Note: the PDK is modified. The flow below ran on IHP SG13G2 with a modified .lib file, in which the cells' delays, pin capacitances and power were randomly rescaled. The results are therefore not those of the original IHP SG13G2. The other PDK files (.lef, .gds, wire RC) are unchanged.

<file path="src/rtl/status_flag_unit.sv">
// -----------------------------------------------------------------------------
// status_flag_unit
//   Architectural NZCV status register feeding the ID-stage condition checker.
//   Flag results from EXE are latched under a per-flag write mask. A small
//   scoreboard counts flag-setting instructions between ID issue and EXE
//   commit, so a conditional instruction in ID is stalled rather than
//   evaluating stale flags.
//
//   Optional feature macro: FLAG_BYPASS_EN
//     When defined, the flags being committed in EXE are forwarded to
//     status_out in the same cycle, and the final committing instruction no
//     longer stalls ID. Registered state is identical in both builds.
//
// Parameters:
//   MAX_PENDING : maximum flag-setting instructions in flight (default 3)
//   CNT_W       : pending-counter width, 2**CNT_W > MAX_PENDING (default 2)
//
// Ports:
//   clk           in   system clock, rising edge
//   rst_n         in   asynchronous active-low reset
//   freeze        in   global pipeline freeze, all state holds
//   flush         in   branch-taken flush of younger instructions
//   id_s_issue    in   S-bit instruction leaves ID this cycle
//   id_cond_used  in   instruction in ID is conditional
//   exe_s_en      in   instruction in EXE writes flags this cycle
//   exe_status_in in   ALU flags {N,Z,C,V}
//   exe_flag_mask in   per-flag write enables {N,Z,C,V}
//   status_out    out  NZCV to condition checker ([3]=N [2]=Z [1]=C [0]=V)
//   flags_hazard  out  stall request to ID / hazard unit
//   pending_cnt   out  current scoreboard count
//   sb_error      out  sticky scoreboard overflow/underflow error
// -----------------------------------------------------------------------------
module status_flag_unit #(
  parameter int MAX_PENDING = 3,
  parameter int CNT_W       = 2
) (
  input  logic             clk,
  input  logic             rst_n,
  input  logic             freeze,
  input  logic             flush,
  input  logic             id_s_issue,
  input  logic             id_cond_used,
  input  logic             exe_s_en,
  input  logic [3:0]       exe_status_in,
  input  logic [3:0]       exe_flag_mask,
  output logic [3:0]       status_out,
  output logic             flags_hazard,
  output logic [CNT_W-1:0] pending_cnt,
  output logic             sb_error
);

  localparam logic [CNT_W-1:0] MAX_CNT = CNT_W'(MAX_PENDING);

  logic [3:0]       status_q, status_d;
  logic [CNT_W-1:0] cnt_q, cnt_d;
  logic             err_q, err_d;
  logic [3:0]       merged;
  logic             inc, dec;

  // Masked merge of the EXE flags over the architectural register.
  assign merged = (exe_flag_mask & exe_status_in) | (~exe_flag_mask & status_q);

  // A flushed issue is killed, so it never enters the scoreboard.
  assign inc = id_s_issue & ~flush;
  assign dec = exe_s_en;

  always_comb begin
    status_d = status_q;
    cnt_d    = cnt_q;
    err_d    = err_q;
    if (!freeze) begin
      // A zero mask still counts as a commit; only the register is untouched.
      if (exe_s_en) begin
        status_d = merged;
      end
      // Flush wins: a same-cycle commit belongs to an older instruction and
      // every younger issued S instruction is gone.
      if (flush) begin
        cnt_d = '0;
      end else if (inc && !dec) begin
        if (cnt_q == MAX_CNT) begin
          err_d = 1'b1;
        end else begin
          cnt_d = cnt_q + 1'b1;
        end
      end else if (dec && !inc) begin
        if (cnt_q == '0) begin
          err_d = 1'b1;
        end else begin
          cnt_d = cnt_q - 1'b1;
        end
      end
    end
  end

  always_ff @(posedge clk or negedge rst_n) begin
    if (!rst_n) begin
      status_q <= 4'b0000;
      cnt_q    <= '0;
      err_q    <= 1'b0;
    end else begin
      status_q <= status_d;
      cnt_q    <= cnt_d;
      err_q    <= err_d;
    end
  end

  assign pending_cnt = cnt_q;
  assign sb_error    = err_q;

`ifdef FLAG_BYPASS_EN
  logic [CNT_W-1:0] cnt_after_commit;

  assign status_out       = (exe_s_en && !freeze) ? merged : status_q;
  assign cnt_after_commit = cnt_q - CNT_W'(exe_s_en);
  // Gated by rst_n: the wrapped subtraction at count 0 must not stall during reset.
  assign flags_hazard     = rst_n & id_cond_used & (cnt_after_commit != '0);
`else
  assign status_out   = status_q;
  assign flags_hazard = rst_n & id_cond_used & (cnt_q != '0);
`endif

endmodule

</file>
<file path="config.mk">
export PLATFORM = ihp-sg13g2
export DESIGN_NAME = status_flag_unit
export DESIGN_NICKNAME = d
export VERILOG_FILES = /design/src/rtl/status_flag_unit.sv
export SDC_FILE = /design/constraint.sdc
export NUM_CORES = 1
export LEC_CHECK = 0
export BUFFER_PORTS_ARGS = -buffer_cell sg13g2_buf_2
export CAP_MARGIN = 20
export CORE_AREA = 18 18 81 84
export DETAILED_ROUTE_END_ITERATION = 10
export DIE_AREA = 0 0 99 102
export LIB_FILES = /design/modified/sg13g2_stdcell_typ_1p20V_25C.lib
export PLACE_DENSITY = 0.32
export SLEW_MARGIN = 20
export SYNTH_ARGS = -nofsm -noshare
export SYNTH_HDL_FRONTEND = slang
export SYNTH_SLANG_ARGS = --single-unit
</file>
<file path="constraint.sdc">
create_clock -name clk -period 2.34 [get_ports clk]
set_input_delay 0.468 -clock clk [delete_from_list [all_inputs] [get_ports clk]]
set_output_delay 0.468 -clock clk [all_outputs]
set_load 0.005 [all_outputs]
</file>
<file path="ihp-sg13g2_excerpts/config.mk">
# Some lines of ihp-sg13g2/config.mk
# A value set with ?= is a default, which the design's own settings replace.
export DONT_USE_CELLS += \
sg13g2_lgcp_1 \
sg13g2_sighold \
sg13g2_slgcp_1 \
sg13g2_dfrbp_2
export IO_PLACER_V ?= Metal2
export IO_PLACER_H ?= Metal3
export CORE_MARGIN ?= 17.5
export PLACE_DENSITY ?= 0.65
export MIN_ROUTING_LAYER    ?= Metal2
export MAX_ROUTING_LAYER    ?= Metal5
</file>
<file path="ihp-sg13g2_excerpts/tech.lef">
# Some lines of ihp-sg13g2/lef/sg13g2_tech.lef
LAYER Metal2
  TYPE ROUTING ;
  DIRECTION VERTICAL ;
  PITCH 0.48 ;
  WIDTH 0.20 ;
END Metal2
LAYER Metal3
  TYPE ROUTING ;
  DIRECTION HORIZONTAL ;
  PITCH 0.42 ;
  WIDTH 0.20 ;
END Metal3
LAYER Metal4
  TYPE ROUTING ;
  DIRECTION VERTICAL ;
  PITCH 0.48 ;
  WIDTH 0.20 ;
END Metal4
LAYER Metal5
  TYPE ROUTING ;
  DIRECTION HORIZONTAL ;
  PITCH 0.42 ;
  WIDTH 0.20 ;
END Metal5
# Some lines of ihp-sg13g2/lef/sg13g2_stdcell.lef
SITE CoreSite
  CLASS CORE ;
  SIZE 0.48 BY 3.78 ;
END CoreSite
</file>
<file path="ihp-sg13g2_excerpts/setRC.tcl">
# Some lines of ihp-sg13g2/setRC.tcl
# kohm/um and pF/um, for estimates until the routed wires are extracted.
set_layer_rc -layer Metal2 -resistance 2.53519E-03 -capacitance 1.69121E-04
set_layer_rc -layer Metal3 -resistance 1.54329E-03 -capacitance 1.82832E-04
set_layer_rc -layer Metal4 -resistance 6.31424E-04 -capacitance 1.66454E-04
set_layer_rc -layer Metal5 -resistance 6.84051E-04 -capacitance 8.57431E-05
set_wire_rc -signal -resistance 2.07259E-03 -capacitance 1.73072E-04
set_wire_rc -clock -resistance 2.48603E-03 -capacitance 1.44812E-04
</file>
<file path="ihp-sg13g2_excerpts/modified/cells.lib">
/* Modified .lib (not the original IHP SG13G2 values) */
/* Excerpt of the modified library that the flow read. It holds, for a selection of cell families,
   the type with the most total area after synthesis (run 1). It also covers part of the worst setup
   path after synthesis (run 1). Some of that path's arcs have their delay table, with only the
   index points near the path's slews and loads. Where several tables fit an arc's edges, the
   slowest sets its delay; tables that set no delay on this path are left out. The other tables are
   samples, cut to their first index points. Everything else is left out. */
/* /design/modified/sg13g2_stdcell_typ_1p20V_25C.lib (modified) */
library (sg13g2_stdcell_typ_1p20V_25C) {
  delay_model : table_lookup;
  capacitive_load_unit (1,pf);
  leakage_power_unit : "1pW";
  time_unit : "1ns";
  voltage_unit : "1V";
  nom_voltage : 1.2;
  power_lut_template (POWER_7x7ds1) {
    variable_1 : input_transition_time;
    variable_2 : total_output_net_capacitance;
  }
  lu_table_template (TIMING_DELAY_7x7ds1) {
    variable_1 : input_net_transition;
    variable_2 : total_output_net_capacitance;
  }
  power_lut_template (passive_POWER_7x1ds1) {
    variable_1 : input_transition_time;
  }
  cell (sg13g2_a21o_1) {
    area : 12.7008;
    cell_leakage_power : 161.462;
    pin (X) {
      direction : "output";
      function : "((A1*A2)+B1)";
      timing () {
        related_pin : "A2";
        timing_sense : positive_unate;
        timing_type : combinational;
        when : "!B1";
        cell_rise (TIMING_DELAY_7x7ds1) {
          index_1 ("0.0186, 0.0966");
          index_2 ("0.001, 0.0234");
          values ( \
            "0.110098, 0.201861", \
            "0.153284, 0.245599" \
          );
        }
      }
    }
    pin (A1) {
      direction : "input";
      capacitance : 0.00255453;
    }
    pin (A2) {
      direction : "input";
      capacitance : 0.0026389;
    }
    pin (B1) {
      direction : "input";
      capacitance : 0.00247373;
    }
  }
  cell (sg13g2_and3_1) {
    area : 12.7008;
    cell_leakage_power : 134.929;
    pin (X) {
      direction : "output";
      function : "(A*B*C)";
      timing () {
        related_pin : "A";
        timing_sense : positive_unate;
        timing_type : combinational;
        cell_rise (TIMING_DELAY_7x7ds1) {
          index_1 ("0.0186, 0.0966");
          index_2 ("0.001, 0.0234, 0.039");
          values ( \
            "0.12676, 0.233366, 0.295354", \
            "0.171597, 0.278923, 0.341317" \
          );
        }
      }
    }
    pin (A) {
      direction : "input";
      capacitance : 0.00243429;
    }
    pin (B) {
      direction : "input";
      capacitance : 0.00241383;
    }
    pin (C) {
      direction : "input";
      capacitance : 0.00242158;
    }
  }
  cell (sg13g2_dfrbpq_1) {
    area : 48.9888;
    cell_leakage_power : 561.568;
    pin (Q) {
      direction : "output";
      function : "IQ";
      timing () {
        related_pin : "CLK";
        timing_sense : non_unate;
        timing_type : rising_edge;
        cell_rise (TIMING_DELAY_7x7ds1) {
          index_1 ("0.0186, 0.0966, 0.174");
          index_2 ("0.001, 0.0234");
          values ( \
            "0.192264, 0.272514", \
            "0.238476, 0.319433", \
            "0.270049, 0.350857" \
          );
        }
      }
    }
    pin (CLK) {
      direction : "input";
      capacitance : 0.0026312;
      internal_power () {
        rise_power (passive_POWER_7x1ds1) {
          index_1 ("0.0186, 0.0966");
          values ( \
            "0.00994212, 0.00959445" \
          );
        }
      }
    }
    pin (D) {
      direction : "input";
      capacitance : 0.00134864;
    }
    pin (RESET_B) {
      direction : "input";
      capacitance : 0.00483233;
    }
    ff (IQ,IQN) {
      clear : "RESET_B'";
      clocked_on : "CLK";
      next_state : "D";
    }
  }
  cell (sg13g2_inv_1) {
    area : 5.4432;
    cell_leakage_power : 35.2818;
    pin (Y) {
      direction : "output";
      function : "!(A)";
      timing () {
        related_pin : "A";
        timing_sense : negative_unate;
        timing_type : combinational;
        cell_rise (TIMING_DELAY_7x7ds1) {
          index_1 ("0.0186, 0.0966, 0.174");
          index_2 ("0.001, 0.0234");
          values ( \
            "0.0302301, 0.124798", \
            "0.0585551, 0.187247", \
            "0.0727052, 0.236714" \
          );
        }
      }
    }
    pin (A) {
      direction : "input";
      capacitance : 0.00301082;
    }
  }
  cell (sg13g2_mux2_1) {
    area : 18.144;
    cell_leakage_power : 140.413;
    pin (X) {
      direction : "output";
      function : "(!S*A0)+(S*A1)";
      timing () {
        related_pin : "A0";
        timing_sense : positive_unate;
        timing_type : combinational;
        cell_rise (TIMING_DELAY_7x7ds1) {
          index_1 ("0.0186, 0.0966, 0.174");
          index_2 ("0.001, 0.0234");
          values ( \
            "0.0793178, 0.150218", \
            "0.114972, 0.186207", \
            "0.139235, 0.211366" \
          );
        }
      }
      internal_power () {
        related_pin : "S";
        rise_power (POWER_7x7ds1) {
          index_1 ("0.0186, 0.0966");
          index_2 ("0.001, 0.0234, 0.039");
          values ( \
            "0.0100752, 0.0104977, 0.0105282", \
            "0.00997383, 0.0103749, 0.0104397" \
          );
        }
      }
    }
    pin (A0) {
      direction : "input";
      capacitance : 0.00300299;
    }
    pin (A1) {
      direction : "input";
      capacitance : 0.00311538;
    }
    pin (S) {
      direction : "input";
      capacitance : 0.00545433;
    }
  }
  cell (sg13g2_nand2_1) {
    area : 7.2576;
    cell_leakage_power : 66.6214;
    pin (Y) {
      direction : "output";
      function : "!(A*B)";
    }
    pin (A) {
      direction : "input";
      capacitance : 0.00253962;
    }
    pin (B) {
      direction : "input";
      capacitance : 0.00262075;
    }
  }
  cell (sg13g2_nand2b_2) {
    area : 14.5152;
    pin (Y) {
      direction : "output";
      function : "!(!A_N*B)";
      timing () {
        related_pin : "A_N";
        timing_sense : positive_unate;
        timing_type : combinational;
        cell_fall (TIMING_DELAY_7x7ds1) {
          index_1 ("0.0186, 0.0966, 0.174");
          index_2 ("0.001, 0.0468");
          values ( \
            "0.144005, 0.321878", \
            "0.209282, 0.387539", \
            "0.254002, 0.434453" \
          );
        }
      }
    }
    pin (A_N) {
      direction : "input";
      capacitance : 0.00193572;
    }
    pin (B) {
      direction : "input";
      capacitance : 0.00494178;
    }
  }
  cell (sg13g2_nor2b_1) {
    area : 9.072;
    cell_leakage_power : 85.9703;
    pin (Y) {
      direction : "output";
      function : "!(A+!B_N)";
      timing () {
        related_pin : "A";
        timing_sense : negative_unate;
        timing_type : combinational;
        cell_rise (TIMING_DELAY_7x7ds1) {
          index_1 ("0.0186, 0.0966");
          index_2 ("0.001, 0.0234, 0.039");
          values ( \
            "0.0346156, 0.164726, 0.253091", \
            "0.057089, 0.199293, 0.28777" \
          );
        }
      }
    }
    pin (A) {
      direction : "input";
      capacitance : 0.00371282;
    }
    pin (B_N) {
      direction : "input";
      capacitance : 0.00287773;
    }
  }
  cell (sg13g2_o21ai_1) {
    area : 9.072;
    cell_leakage_power : 98.7792;
    pin (Y) {
      direction : "output";
      function : "!((A1+A2)*B1)";
      timing () {
        related_pin : "B1";
        timing_sense : negative_unate;
        timing_type : combinational;
        when : "(!A1 * A2)";
        cell_rise (TIMING_DELAY_7x7ds1) {
          index_1 ("0.0186, 0.0966");
          index_2 ("0.001, 0.0234");
          values ( \
            "0.0259492, 0.102824", \
            "0.0494921, 0.145783" \
          );
        }
      }
      internal_power () {
        related_pin : "B1";
        rise_power (POWER_7x7ds1) {
          index_1 ("0.0186, 0.0966");
          index_2 ("0.001, 0.0234, 0.039");
          values ( \
            "0.00271004, 0.00353186, 0.00351966", \
            "0.00246462, 0.00315416, 0.00321652" \
          );
        }
      }
    }
    pin (A1) {
      direction : "input";
      capacitance : 0.003911;
    }
    pin (A2) {
      direction : "input";
      capacitance : 0.0038751;
    }
    pin (B1) {
      direction : "input";
      capacitance : 0.00372317;
    }
  }
  cell (sg13g2_or2_1) {
    area : 9.072;
    cell_leakage_power : 72.3838;
    pin (X) {
      direction : "output";
      function : "(A+B)";
      timing () {
        related_pin : "A";
        timing_sense : positive_unate;
        timing_type : combinational;
        cell_fall (TIMING_DELAY_7x7ds1) {
          index_1 ("0.0186, 0.0966, 0.174");
          index_2 ("0.001, 0.0234");
          values ( \
            "0.166911, 0.283277", \
            "0.219758, 0.337604", \
            "0.256671, 0.377546" \
          );
        }
      }
    }
    pin (A) {
      direction : "input";
      capacitance : 0.00246875;
    }
    pin (B) {
      direction : "input";
      capacitance : 0.00229712;
    }
  }
}
</file>
(results with the modified .lib)
---- Cells and area after synthesis (run 1), for the excerpt's cell types ----
instances and area
  library cell     number  area of all instances (µm²)
  dfrbpq_1         7       342.9
  mux2_1           4       72.6
  o21ai_1          6       54.4
  nand2_1          7       50.8
  nand2b_2         2       29.0
  a21o_1           2       25.4
  or2_1            2       18.1
  and3_1           1       12.7
  nor2b_1          1       9.1
  inv_1            1       5.4
  other types (4)  4       36.3
  all cells        37      656.8

---- Slew, load and delay along the worst setup path after synthesis (run 1) ----
OpenSTA, ideal clock, no wires.
launch
  path type ............................... input-to-reg
  arrival at the input port ............... 0.4680 ns
arc by arc
  library cell  pins      transitions   input slew (ns)  fanout  load capacitance (pF)  arc delay (ns)  arrival at the output (ns)
  nand2b_2      A_N -> Y  fall -> fall  0.0000           4       0.0134                 0.1766          0.6446
  or2_1         A -> X    fall -> fall  0.0935           1       0.0036                 0.2314          0.8760
  o21ai_1       B1 -> Y   fall -> rise  0.0554           1       0.0027                 0.0435          0.9196
  a21o_1        A2 -> X   rise -> rise  0.0736           1       0.0013                 0.1419          1.0615
at the end point
  arrival time ............................ 1.0615 ns
  required time ........................... 2.1939 ns
  setup slack ............................. 1.1324 ns

(results with the modified .lib)
==> flow_summary.yaml, run 1 <==
run_status:
  status: "complete, no violations"
route:
  drt_iter0_markers: 23
  routed-wl-metal3_um: 939
  vias: 334
  wl_metal2_um: 636
  wl_metal4_um: 0
  route.detailed.drc: 0
  postRouteAntennaNets: 0
  via_per_inst: 5.30
  route.detailed.wl_per_inst_um: 25.0
  firstDrtPassIters: 4
  routed_wl_um: 1580
floorplan:
  num_rows: 17
  core_um2: 4010
  start_util: 0.164
  die_area_um2: 10100
  taps: 0
  num_io_pins: 23
  die_h_um: 102
  die_width_um: 99
logic_synthesis:
  synth_cells: 37
  synthesis.nets: 52
  ys.flop_type: "dfrbpq_1"
  ys.warnings.count: 1
  yosysTopAreaCell: "dfrbpq_1"
  ys_seq_area_frac: 0.522
  ys_types: 14
  synth_seq_cells: 7
  yosys-top-cells-area: "dfrbpq_1, mux2_1, o21ai_1, nand2_1, nand2b_2"
  yosys-top-cells-count: "dfrbpq_1, nand2_1, o21ai_1"
  syn_area_per_cell_um2: 17.8
  mappedNetlistArea_um2: 657
  synth_top_cell_area_share: 0.522
final_layout:
  final_nets: 79
  multi_input_area_um2: 308
  postLayoutCoreUtil: 0.222
  fillers: 292
  final-instance-count-excl-fill: 63
  area_growth_pct: 35.4
  antennaDiodeCount: 0
  drive_gt1_frac: 0.429
  design_area_um2: 889
  seq_area_um2: 343
worst_setup_path:
  critPathKind: "reg2out"
  startpoint_type: "register"
  cp.arrival_ns: 1.15
  path_max_fanout: 7
  worstPathRequired_ns: 1.87
  timing.rr.end: "sb_error$_DFFE_PN0P_"
  rr_worst_depth: 4
  ff2ff_setup_slack_ns: 1.32
  r2r-start: "pending_cnt[1]$_DFFE_PN0P_"
  critPathCaptureType: "output port"
sta:
  fanout_violations: 0
  relSlewSlack: 0.929
  fmax_mhz: 618
  finalCriticalPeriod_ns: 1.62
  hold_violations: 0
  setup_viol: 0
  final.setup_skew_ns: 0.000186
  finalSetupTns_ns: 0
  rsz0062_at_grt: "no"
  slew_viol_final: 0
  postLayoutSetupSlackWorst_ns: 0.721
  hold_slack_ns: 0.372
  min_period_over_period: 0.692
  tightest_slew_ns: 0.178
clock_tree:
  ctsHoldBuffers: 0
  cts_resized: 0
  clk_pin_slew_ns: 0.07
  htree_num_levels: 1
  cts_buffers: 3
  ctsRootBufferMaster: "buf_2"
  cts_buffer_depth: 2
  clock_latency_ns: 0.25
  postCtsSetupRepairBufs: 0
  cts_tree: "built"
  clkSinkCount: 7
global_route:
  grt_max_degree: 9
  grt_overflow: 0
  antenna_found_initial: 0
  grt_pass1_wl_um: 2350
  grt_pass1_vias: 369
  grtUsageTotal: 0.0234
placed_design:
  dp.cells: 59
  io_buffer_count: 22
  dp.final_hpwl_um: 1320
  place_ws_ns: 0.851
  dpl_cell_area_um2: 856
  place_congestion: 0.492
power:
  max-vdd-ir-drop_mv: 1.11
  powerDensity_nw_per_um2: 353
  leakagePower_nw: 187
  power_mw: 0.313
worst_hold_path:
  min_path_type: "reg2reg"
  min_delay_path_depth: 1
  whs_endpoint: "sb_error$_DFFE_PN0P_"
  hold_start: "sb_error$_DFFE_PN0P_"
job:
  max_cap_viol_count: 0
layout by cell type, fill, tap and decap left out:
cell / instances
dfrbpq_1: 7
inv_1: 2
nand2b_1: 1
nand2_1: 7
a21o_1: 2
or2_1: 2
buf_2: 25
o21ai_1: 6
nor2b_1: 1
nor2_1: 1
a22oi_1: 1
mux2_1: 4
and3_1: 1
nor3_1: 1
nand2b_2: 2
critical path, cell delays in order, from the launching register on:
cell and delay [ns]:
dfrbpq_1 0.33, or2_1 0.25, and3_1 0.19, buf_2 0.13
power by group:
part	total, mW	internal, mW	switching, mW
Clock	0.0614	0.0353	0.0260
Sequential	0.182	0.170	0.0129
Combinational	0.0696	0.0440	0.0256
logic make-up (layout without fill, tap and decap cells):
kind of cell           count (synthesis)  in the layout  share of synthesized area
flip-flops                             7              7                      0.522
AND/OR/NAND/NOR                       16             16                      0.221
buffers and inverters                  1             27                    0.00829
AO/OA/AOI/OAI                          9              9                      0.138
multiplexers                           4              4                      0.111
worst max-delay path by stage:
stage,from,to,slack [ns]
floorplan,exe_s_en,sb_error$_DFFE_PN0P_,1.13
global placement,rst_n,flags_hazard,0.86
detailed placement,rst_n,flags_hazard,0.85
CTS,pending_cnt[0]$_DFFE_PN0P_,flags_hazard,0.70
global route,pending_cnt[0]$_DFFE_PN0P_,flags_hazard,0.60
finish,pending_cnt[0]$_DFFE_PN0P_,flags_hazard,0.72
state kept, by name (all words and copies together), names as in the netlist:
name and cells:
pending_cnt 2, sb_error 1, status_out 4
routing by layer:
layer   share of wire  track usage  up-vias
Metal5              0            0        -
Metal4              0            0        0
Metal3           0.60       0.0468        0
Metal2           0.40       0.0461      149
Metal1              -            -      185
area by class of cell:
cell class                      instances  area share
Sequential cell                         7       0.386
Multi-Input combinational cell         29       0.347
Timing Repair Buffer                   22       0.224
Clock buffer                            3      0.0306
Clock inverter                          1     0.00612
Inverter                                1     0.00612
Note: power is estimated with default switching activity, not from simulation.
==> run 2: changes to the inputs <==
clock period = 1.5 ns   (was 2.34 ns; I/O delays follow)
(results with the modified .lib)
==> flow_summary.yaml, run 2 (same netlist as run 1, synthesis figures left out) <==
final_layout:
  antennaDiodeCount: 0
  largest_reg_flops: 4
  drive_gt1_frac: 0.446
  final_cell_mix: "buf_2, nand2_1, o21ai_1"
  postLayoutCoreUtil: 0.226
  final_nets: 81
  area_growth_pct: 38.1
  final_common_cell: "buf_2"
  final-instance-count-excl-fill: 65
route:
  route.detailed.wl_per_inst_um: 23.7
  vias: 316
  drt_iter0_markers: 17
  firstDrtPassIters: 3
  via_per_inst: 4.86
  postRouteAntennaNets: 0
  route.detailed.drc: 0
  routed_wl_um: 1540
sta:
  finalCriticalPeriod_ns: 1.33
  setup_viol: 0
  relSlewSlack: 0.879
  tightest_slew_ns: 0.303
  slew_viol_final: 0
  rsz0062_at_grt: "no"
  fmax_mhz: 751
  min_period_over_period: 0.887
  fanout_violations: 0
  finalSetupTns_ns: 0
  final.setup_skew_ns: 0.00244
  hold_violations: 0
clock_tree:
  ctsHoldBuffers: 0
  clk_pin_slew_ns: 0.07
  cts_buffer_depth: 2
  htree_num_levels: 1
  clock_latency_ns: 0.25
  cts_buffers: 3
  clkSinkCount: 7
  ctsRootBufferMaster: "buf_2"
  cts_tree: "built"
power:
  p_sw_mw: 0.0998
  comb_power_share: 0.229
  p_int_mw: 0.395
  max-vdd-ir-drop_mv: 2.15
  clkPwrFrac: 0.194
  powerDensity_nw_per_um2: 545
  p_sw_frac: 0.202
  p_seq_frac: 0.578
  leakagePower_nw: 186
worst_setup_path:
  cp.arrival_ns: 1.03
  cp_slowest_cell: "dfrbpq_2"
  path_cells: "or2_1 -> and3_1 -> buf_2"
  startpoint_type: "register"
  critPathCaptureType: "output port"
  worstPathRequired_ns: 1.20
  path_max_fanout: 7
  max_stage_delay_ns: 0.29
  critPathKind: "reg2out"
worst_hold_path:
  min_path_type: "in2reg"
job:
  max_cap_viol_count: 0
placed_design:
  io_buffer_count: 22
  place_congestion: 0.501
  dp.cells: 60
  dp.final_hpwl_um: 1330
floorplan:
  core_um2: 4010
  num_io_pins: 23
  die_width_um: 99
  num_rows: 17
  taps: 0
  start_util: 0.164
  die_area_um2: 10100
  die_h_um: 102
global_route:
  antenna_found_initial: 0
  grt_overflow: 0
  grtUsageTotal: 0.0226
  metal2_usage: 0.0480
  grt_pass1_wl_um: 2280
  grt_max_degree: 8
  busiest_layer: "Metal2"
  use_metal4: 0
  grt_pass1_vias: 342
  metal3_usage: 0.0427
run_status:
  status: "complete, no violations"
[run 2: cell count changes in the layout (fill, tap and decap cells not counted), sizes merged]
cell / before / now
buf: 25 / 27
[run 2: what timing repair did]
item / in CTS / in global routing
endpoints found under the setup margin: 0 / 1
gates resized for setup: 0 / 2
hold endpoints to repair: 0 / 0
setup buffers: 0 / 1
[run 2: metrics by stage]
step	hold WS [ns]	power (mW)	cell area, um^2	setup slack, ns
floorplan	0.346	0.332	657	0.460
CTS	0.262	0.497	896	0.0109
global placement	0.356	0.401	864	0.278
global route	0.234	0.529	907	0.0414
detailed placement	0.354	0.401	864	0.280
finish	0.275	0.495	907	0.169
[run 2: final cells by class]
class	instances	area (um^2)
multi-input combinational	29	308
fill	287	3100
timing repair buffer	24	214
inverter	1	5.44
sequential	7	347
clock inverter	1	5.44
clock buffer	3	27.2
[run 2: power groups by stage]
stage	combinational (mW)	clock, mW	sequential (mW)
floorplan	0.0456	0	0.286
global placement	0.112	0	0.289
detailed placement	0.112	0	0.289
CTS	0.112	0.101	0.284
global route	0.126	0.113	0.290
finish	0.113	0.0958	0.286
[run 2: worst max-delay path, delay by kind of cell (launching register included)]
kind          cells  cell delay, ns
simple gates      2            0.36
buf+inv           1            0.13
flops             1            0.29
[run 2: path summary, 6_finish.rpt]
| check | startpoint | endpoint | slack (ns) | cells past startpoint |
|---|---|---|---|---|
| setup / recovery | pending_cnt[1]$_DFFE_PN0P_ | flags_hazard | 0.17 | 3 |
| hold / removal | flush | pending_cnt[1]$_DFFE_PN0P_ | 0.27 | 2 |
| setup reg to reg | pending_cnt[1]$_DFFE_PN0P_ | sb_error$_DFFE_PN0P_ | 0.48 | 4 |
| hold reg to reg | sb_error$_DFFE_PN0P_ | sb_error$_DFFE_PN0P_ | 0.37 | 1 |
| max in group asynchronous | rst_n | status_out[0]$_DFFE_PN0P_ | 0.81 | 2 |
| min in group asynchronous | rst_n | pending_cnt[1]$_DFFE_PN0P_ | 0.66 | 2 |
[run 2: per-layer routing]
metal | up-vias | wire [um]
Metal2 | 126 | 677
Metal4 | 0 | 0
Metal1 | 190 | -
Metal3 | 0 | 861
Metal5 | - | 0
==> run 3: changes to the inputs <==
BUFFER_PORTS_ARGS = -buffer_cell sg13g2_buf_1   (was -buffer_cell sg13g2_buf_2)
CAP_MARGIN = default   (was 20)
(results with the modified .lib)
==> flow_summary.yaml, run 3 (same netlist as run 1, synthesis figures left out) <==
route:
  vias: 328
  routed_wl_um: 1520
  postRouteAntennaNets: 0
  wl_metal4_um: 0
  via_per_inst: 5.05
  firstDrtPassIters: 4
  route.detailed.drc: 0
  route.detailed.wl_per_inst_um: 23.4
  routed-wl-metal3_um: 885
  drt_iter0_markers: 51
  wl_metal2_um: 635
global_route:
  antenna_found_initial: 0
  grtUsageTotal: 0.0220
  grt_max_degree: 8
  grt_pass1_wl_um: 2270
  grt_pass1_vias: 353
  grt_overflow: 0
placed_design:
  io_buffer_count: 22
  dp.final_hpwl_um: 1270
  place_ws_ns: 0.235
  place_congestion: 0.495
worst_setup_path:
  critical_path_buf_inv_count: 1
  critPathKind: "reg2out"
  cp.arrival_ns: 1.03
  path_max_fanout: 7
  max_stage_delay_ns: 0.29
  critPathCaptureType: "output port"
  startpoint_type: "register"
  path_delay_family: "simple AND/OR/NAND/NOR gates"
  worstPathRequired_ns: 1.20
  path_cells: "or2_1 -> and3_1 -> buf_1"
  cp_slowest_cell: "dfrbpq_2"
sta:
  min_period_over_period: 0.885
  finalSetupTns_ns: 0
  fanout_violations: 0
  slew_viol_final: 0
  setup_viol: 0
  relSlewSlack: 0.880
  finalCriticalPeriod_ns: 1.33
  hold_violations: 0
  fmax_mhz: 753
  postLayoutSetupSlackWorst_ns: 0.172
  final.setup_skew_ns: 0.00330
  rsz0062_at_grt: "no"
  tightest_slew_ns: 0.300
final_layout:
  antennaDiodeCount: 0
  postLayoutCoreUtil: 0.216
  largest_reg_flops: 4
  final_nets: 81
  final_cell_mix: "buf_1, nand2_1, o21ai_1"
  drive_gt1_frac: 0.108
  final_common_cell: "buf_1"
  fillers: 300
  area_growth_pct: 32.0
power:
  leakagePower_nw: 185
  comb_power_share: 0.203
  max-vdd-ir-drop_mv: 1.02
  power_mw: 0.477
  p_int_mw: 0.379
  p_sw_frac: 0.205
  p_sw_mw: 0.0978
  clkPwrFrac: 0.199
  p_seq_frac: 0.598
  powerDensity_nw_per_um2: 551
clock_tree:
  clk_pin_slew_ns: 0.07
  ctsHoldBuffers: 0
  cts_tree: "built"
  cts_buffers: 3
  cts_buffer_depth: 2
  clock_latency_ns: 0.25
  clkSinkCount: 7
  ctsRootBufferMaster: "buf_2"
  htree_num_levels: 1
floorplan:
  num_rows: 17
  num_io_pins: 23
  start_util: 0.164
  die_h_um: 102
  taps: 0
  core_um2: 4010
  die_width_um: 99
  die_area_um2: 10100
worst_hold_path:
  min_path_type: "in2reg"
run_status:
  status: "complete, no violations"
job:
  max_cap_viol_count: 0
[run 3: cell count changes in the layout (fill, tap and decap cells not counted)]
cell	before	now
buf_1	2	24
buf_2	25	3
[run 3: power by group through the flow]
stage	logic (mW)	clock network, mW	registers [mW]
2_1_floorplan	0.0456	0	0.286
3_3_place_gp	0.0958	0	0.289
3_5_place_dp	0.0948	0	0.288
4_1_cts	0.0952	0.0993	0.284
5_1_grt	0.110	0.106	0.290
6_report	0.0971	0.0949	0.285
[run 3: final timing paths]
check | slack (ns) | endpoint | startpoint | cells after the start
max | 0.17 | flags_hazard | pending_cnt[1]$_DFFE_PN0P_ | 3
min | 0.28 | status_out[3]$_DFFE_PN0P_ | exe_status_in[3] | 2
max reg2reg | 0.49 | sb_error$_DFFE_PN0P_ | pending_cnt[1]$_DFFE_PN0P_ | 4
min reg2reg | 0.38 | sb_error$_DFFE_PN0P_ | sb_error$_DFFE_PN0P_ | 1
max in group asynchronous | 0.79 | status_out[2]$_DFFE_PN0P_ | rst_n | 2
min in group asynchronous | 0.68 | sb_error$_DFFE_PN0P_ | rst_n | 2
[run 3: repair_timing]
action	in CTS	in global routing
endpoints found under the hold margin	0	0
endpoints found under the setup margin	0	1
gates resized for setup	0	2
setup buffers	0	1
[run 3: layout make-up]
cell class / count / area [um^2] / area share
Multi-Input combinational cell: 29 / 308 / 0.356
Sequential cell: 7 / 347 / 0.400
Clock buffer: 3 / 27.2 / 0.0314
Timing Repair Buffer: 24 / 174 / 0.201
Inverter: 1 / 5.44 / 0.00628
Clock inverter: 1 / 5.44 / 0.00628
[run 3: worst reg2reg max path: cells and delay by family, from the launching register on]
kind | cells | stage delay, ns
flip-flops | 1 | 0.28
AO/OA/AOI/OAI | 2 | 0.24
buffers and inverters | 1 | 0.13
AND/OR/NAND/NOR | 1 | 0.23
[run 3: per-stage QoR]
stage / std cells / instance area (um^2) / hold slack [ns]
final: 65 / 867 / 0.283
after global routing: 65 / 867 / 0.264
after CTS: 64 / 856 / 0.276
after detailed placement: 60 / 824 / 0.359
after global placement: 60 / 824 / 0.355
after floorplan: 37 / 657 / 0.346
[run 3: routing by layer]
| layer | share of wire | track usage | vias to the layer above |
|---|---|---|---|
| Metal1 | - | - | 189 |
| Metal2 | 0.42 | 0.0456 | 139 |
| Metal3 | 0.58 | 0.0424 | 0 |
| Metal4 | 0 | 0 | 0 |
| Metal5 | 0 | 0 | - |
